==> src/rtl/imem_loader_if.sv <==
// Byte-stream, control and memory-write signals of the instruction-memory loader.
// The master side drives the stream and start; the slave side is the loader.
interface imem_loader_if #(
  parameter int WIDTH = 32,
  parameter int DEPTH = 2048,
  parameter int AW    = $clog2(DEPTH) + 1
);
  logic             start;
  logic [AW-1:0]    word_count;
  logic             byte_valid;
  logic [7:0]       byte_data;
  logic             byte_ready;
  logic             mem_we;
  logic [WIDTH-1:0] mem_address;
  logic [WIDTH-1:0] mem_wdata;
  logic             busy;
  logic             done;
  logic             error;
  logic             cpu_rst_n;

  modport master (
    output start, word_count, byte_valid, byte_data,
    input  byte_ready, mem_we, mem_address, mem_wdata, busy, done, error, cpu_rst_n
  );

  modport slave (
    input  start, word_count, byte_valid, byte_data,
    output byte_ready, mem_we, mem_address, mem_wdata, busy, done, error, cpu_rst_n
  );
endinterface

==> src/rtl/imem_loader.sv <==
// Packs a little-endian byte stream into 32-bit words, writes them sequentially
// into instruction memory, and holds the CPU in reset until the load completes.
module imem_loader #(
  parameter int WIDTH = 32,
  parameter int DEPTH = 2048
) (
  input  logic          clk,
  input  logic          rst_n,
  imem_loader_if.slave  lif
);
  localparam int AW = $clog2(DEPTH) + 1;
  localparam int IW = $clog2(DEPTH);

  typedef enum logic [1:0] {IDLE, RECV, WRITE, DONE} state_t;

  state_t         state;
  logic [1:0]     lane;
  logic [IW-1:0]  idx;
  logic [AW-1:0]  count;
  logic [2:0][7:0] asm_lo;

  function automatic logic count_ok(input logic [AW-1:0] wc);
    return (wc != '0) && (wc <= AW'(DEPTH));
  endfunction

  // Lower three bytes of the word in flight; the fourth goes straight to mem_wdata.
  always_ff @(posedge clk) begin
    if (state == RECV && lif.byte_valid && lane != 2'd3)
      asm_lo[lane] <= lif.byte_data;
  end

  always_ff @(posedge clk or negedge rst_n) begin
    if (!rst_n) begin
      state           <= IDLE;
      lane            <= '0;
      idx             <= '0;
      count           <= '0;
      lif.byte_ready  <= 1'b0;
      lif.mem_we      <= 1'b0;
      lif.mem_address <= '0;
      lif.mem_wdata   <= '0;
      lif.busy        <= 1'b0;
      lif.done        <= 1'b0;
      lif.error       <= 1'b0;
      lif.cpu_rst_n   <= 1'b0;
    end else begin
      case (state)
        IDLE, DONE: begin
          if (lif.start) begin
            lif.done      <= 1'b0;
            lif.cpu_rst_n <= 1'b0;
            if (count_ok(lif.word_count)) begin
              count          <= lif.word_count;
              idx            <= '0;
              lane           <= '0;
              lif.error      <= 1'b0;
              lif.byte_ready <= 1'b1;
              lif.busy       <= 1'b1;
              state          <= RECV;
            end else begin
              lif.error <= 1'b1;
              state     <= IDLE;
            end
          end
        end
        RECV: begin
          if (lif.byte_valid) begin
            if (lane == 2'd3) begin
              lane            <= '0;
              lif.byte_ready  <= 1'b0;
              lif.mem_we      <= 1'b1;
              lif.mem_address <= WIDTH'({idx, 2'b00});
              lif.mem_wdata   <= WIDTH'({lif.byte_data, asm_lo[2], asm_lo[1], asm_lo[0]});
              state           <= WRITE;
            end else begin
              lane <= lane + 2'd1;
            end
          end
        end
        WRITE: begin
          lif.mem_we <= 1'b0;
          // A valid count never exceeds DEPTH, so idx stops at DEPTH-1.
          if (({1'b0, idx} + AW'(1)) == count) begin
            lif.busy      <= 1'b0;
            lif.done      <= 1'b1;
            lif.cpu_rst_n <= 1'b1;
            state         <= DONE;
          end else begin
            idx            <= idx + 1'b1;
            lif.byte_ready <= 1'b1;
            state          <= RECV;
          end
        end
        default: state <= IDLE;
      endcase
    end
  end
endmodule

==> src/flat_wrapper.sv <==
// flat-port wrapper written by rule: the top's interface ports become plain ports
module imem_loader_flat 
#(
  parameter int WIDTH = 32,
  parameter int DEPTH = 2048
)
  (clk, rst_n, lif_start, lif_word_count, lif_byte_valid, lif_byte_data, lif_byte_ready, lif_mem_we, lif_mem_address, lif_mem_wdata, lif_busy, lif_done, lif_error, lif_cpu_rst_n);
  imem_loader_if #(.WIDTH(WIDTH), .DEPTH(DEPTH)) lif_i ();
  input  logic clk;
  input  logic rst_n;
  input wire logic [$bits(lif_i.start)-1:0] lif_start;
  input wire logic [$bits(lif_i.word_count)-1:0] lif_word_count;
  input wire logic [$bits(lif_i.byte_valid)-1:0] lif_byte_valid;
  input wire logic [$bits(lif_i.byte_data)-1:0] lif_byte_data;
  output wire logic [$bits(lif_i.byte_ready)-1:0] lif_byte_ready;
  output wire logic [$bits(lif_i.mem_we)-1:0] lif_mem_we;
  output wire logic [$bits(lif_i.mem_address)-1:0] lif_mem_address;
  output wire logic [$bits(lif_i.mem_wdata)-1:0] lif_mem_wdata;
  output wire logic [$bits(lif_i.busy)-1:0] lif_busy;
  output wire logic [$bits(lif_i.done)-1:0] lif_done;
  output wire logic [$bits(lif_i.error)-1:0] lif_error;
  output wire logic [$bits(lif_i.cpu_rst_n)-1:0] lif_cpu_rst_n;
  assign lif_i.start = lif_start;
  assign lif_i.word_count = lif_word_count;
  assign lif_i.byte_valid = lif_byte_valid;
  assign lif_i.byte_data = lif_byte_data;
  assign lif_byte_ready = lif_i.byte_ready;
  assign lif_mem_we = lif_i.mem_we;
  assign lif_mem_address = lif_i.mem_address;
  assign lif_mem_wdata = lif_i.mem_wdata;
  assign lif_busy = lif_i.busy;
  assign lif_done = lif_i.done;
  assign lif_error = lif_i.error;
  assign lif_cpu_rst_n = lif_i.cpu_rst_n;
  imem_loader #(.WIDTH(WIDTH), .DEPTH(DEPTH)) u_core (.clk(clk), .rst_n(rst_n), .lif(lif_i));
endmodule
==> config.mk <==
export PLATFORM = ihp-sg13g2
export DESIGN_NAME = imem_loader_flat
export DESIGN_NICKNAME = d
export VERILOG_FILES = /design/src/rtl/imem_loader_if.sv /design/src/rtl/imem_loader.sv /design/src/flat_wrapper.sv
export SDC_FILE = /design/constraint.sdc
export NUM_CORES = 1
export LEC_CHECK = 0
export ABC_AREA = 0
export BUFFER_PORTS_ARGS = -buffer_cell sg13g2_buf_2
export CAP_MARGIN = 20
export CELL_PAD_IN_SITES_DETAIL_PLACEMENT = 0
export CELL_PAD_IN_SITES_GLOBAL_PLACEMENT = 1
export CORE_MARGIN = 17
export CORE_UTILIZATION = 44
export CTS_CLUSTER_DIAMETER = 60
export DETAILED_ROUTE_END_ITERATION = 8
export GPL_ROUTABILITY_DRIVEN = 0
export PLACE_DENSITY = 0.79
export REMOVE_ABC_BUFFERS = 1
export SLEW_MARGIN = 0
export SYNTH_ARGS = -nofsm -noshare
export SYNTH_HDL_FRONTEND = slang
export SYNTH_SLANG_ARGS = --single-unit
==> constraint.sdc <==
create_clock -name clk -period 1.5 [get_ports clk]
set_input_delay 0.225 -clock clk [delete_from_list [all_inputs] [get_ports clk]]
set_output_delay 0.225 -clock clk [all_outputs]
set_load 0.01 [all_outputs]
==> metrics.txt <==
violated checks max-fanout violations, negative setup slack; Max Freq 0.656 GHz; Rows 35; Main synth FF type dfrbpq_1; Final #Nets 590; Seq cells post-synth 99; DIE AREA ~0.029 mm²; Multi-input gate area 0.00304 mm²; synthesized area per cell 21.2 µm²; status complete, but fails checks; Worst Path Required 1.72 ns; most frequent cell on the critical path a21oi_1; worst setup path class flip-flop to flip-flop; finished layout cell area 0.0102 mm²; Leakage 560 nW; largest area contributor in the netlist dfrbpq_1; # clock sinks 99; CTS tree built; DRT Pass-1 Iters 4; crit-path cells buf_8, buf_2, and4_1, mux2_1, a21oi_1, a221oi_1, nand3_1, buf_1, buf_4, a21oi_1, nand2b_1; Final Cycle Share 102%; Worst setup SP type flip-flop; Tightest Hold Check Type input pin to flip-flop; initial antenna violation count 0; CP endpoint kind flip-flop; clock root cell buf_4; crit path DAT 1.74 ns; TAP cells 0; worst hold slack 0.0613 ns; detailed placement HPWL 11.5 mm; first-pass GRT wire length 22.8 mm; Cell variety after synth 31; number of max-cap violations 0; fraction of layout cells with a size suffix above 1 23.1%; RSZ-0062 raised after global routing yes; Worst slew margin 86.5%; Vias per Instance 5.69; Seq/Total Area, Yosys 58.4%; vias in the first global route 3436; Worst Skew 0.00597 ns; Final ANT Viol Nets 0; die width between 150 and 200 µm; minimum clock period about 1.5 ns; Crit-path slowest cell dfrbpq_2; Slew @ Worst Pin roughly 0.34 ns; max-slew violations 0; yosys warns 1; P&R area growth vs syn 22.3%; DRT iter0 DRCs 156; worst vdd ir 0.0124 V; pin count of the biggest net entering global routing 17; Core Area 0.0181 mm²; CTS Buf Count 17; I/O pins 94; H-Tree Depth 4; Final Power ~0.0085 W; Clk pin slew, worst setup/hold paths 0.04 ns; post-synthesis instance total roughly 390; pwr dens roughly 840 mW/mm²; max-fanout violation count 1; drc violations 0; Vias between 3000 and 4000; endpoints failing setup 6; crit-path max FO 7; Placed Area 0.00946 mm²; final worst slack -0.0252 ns; Final Hold Viols 0; die height 171 µm; Clock Tree Buf Depth 2; Antenna diodes 0; max incr delay on CP 0.21 ns; Yosys top cell area share 58.4%; Starting Density 45.9%; Synth area leaders dfrbpq_1 (58%), mux2_1 (17%), o21ai_1 (3.2%); Post-Route WL 14.5 mm; setup TNS -0.0968 ns; grt total ovfl 0; gr usage total 6.80%; Finished Core Util 56.2%; synthesized area approximately 0.0083 mm²; I/O Buffers 72; clock latency on the worst-skew pair 0.33 ns; routed wire length per instance 25.2 µm; # fillers 957; Register Area 0.00486 mm²
[registers in the layout, summed over array words and instances, names as in the netlist]
register	count
u_core.lif.byte_ready	1
u_core.state	2
u_core.idx	11
u_core.asm_lo	24
u_core.lif.mem_address	11
u_core.lane	2
u_core.lif.mem_wdata	32
u_core.lif.error	1
u_core.lif.mem_we	1
u_core.lif.busy	1
u_core.count	12
u_core.lif.done	1
[worst paths after layout]
kind                              startpoint                   endpoint  slack, ns  cells after the start
max                            u_core.idx[1]              u_core.idx[5]      -0.03                     11
min                        lif_word_count[5]            u_core.count[5]       0.06                      3
max reg2reg                    u_core.idx[1]              u_core.idx[5]      -0.03                     11
min reg2reg                 u_core.lif.error           u_core.lif.error       0.30                      2
max in group asynchronous              rst_n   u_core.lif.mem_wdata[27]       0.92                      3
min in group asynchronous              rst_n  u_core.lif.mem_address[8]       0.16                      1
[layout by cell type (no fill, tap or decap), types with 4 or more instances in the layout]
master,n
a21oi_1,6
a22oi_1,7
buf_1,55
buf_2,90
buf_4,6
buf_8,22
dfrbpq_1,95
dfrbpq_2,4
inv_1,22
mux2_1,79
nand2_1,23
nand2b_1,5
nand3_1,10
nand4_1,4
nor2_1,8
nor2b_1,15
nor3_1,10
nor4_1,6
o21ai_1,29
tiehi,24
tielo,21
xnor2_1,4
xor2_1,5
[through the flow]
stage               worst slack (ns)  instances
CTS                         -0.00756        572
global placement             -0.0699        534
floorplan                     -0.163        391
detailed placement            -0.143        534
finish                       -0.0252        577
global route                  -0.110        577
[per-layer routing]
layer	global-route usage (%)	wire, µm	vias up	share of wire, %
Metal3	10.7	6450	64	44
Metal4	0	337	0	2.3
Metal2	17.2	7730	1455	53
Metal1	-	-	1767	-
Metal5	0	0	-	0
[report_power, final]
group	internal (W)	switching, W
Sequential	0.00496	0.000362
Combinational	0.00101	0.000719
Clock	0.000831	0.000649
Total	0.00681	0.00173
[what timing repair did]
item | CTS | global route
setup buffers | 8 | 6
hold buffers | 0 | 0
endpoints found under the setup margin | 15 | 15
pin swaps | 11 | 21
resized for setup | 15 | 8
[critical path: cells and delay by family (launching register included)]
kind	cells	cell delay [ns]
AND/OR/NAND/NOR	3	0.39
buffers and inverters	4	0.34
multiplexers	1	0.10
AO/OA/AOI/OAI	3	0.36
flip-flops	1	0.21
[synthesized netlist by cell type (all sizes together) (2+ instances only)]
library cell   n
o21ai         29
and3           2
nand2         23
a21oi          7
xor2           5
nand4          4
and2           2
nor4           9
nor2          11
mux2          79
dfrbpq        99
nand3         10
nor2b         15
buf           44
a221oi         2
and4           3
xnor2          4
nor3          13
or4            3
a22oi          7
a21o           3
nand2b         5
inv            9
nand3b         2
[layout make-up]
| type | instances | area share, % |
|---|---|---|
| tie | 45 | 3.21 |
| clock buffer | 17 | 3.86 |
| multi-input combinational | 238 | 29.9 |
| timing repair buffer | 156 | 14.1 |
| sequential | 99 | 47.8 |
| inverter | 9 | 0.482 |
| clock inverter | 13 | 0.696 |
[kinds of logic after synthesis]
logic type | share of synthesized area (%)
XOR/XNOR | 1.57
flip-flops | 58.4
multiplexers | 17.3
buffers and inverters | 5.50
other | 0.175
AO/OA/AOI/OAI | 5.65
AND/OR/NAND/NOR | 11.5
No activity file was read; power rests on OpenSTA's default activity.
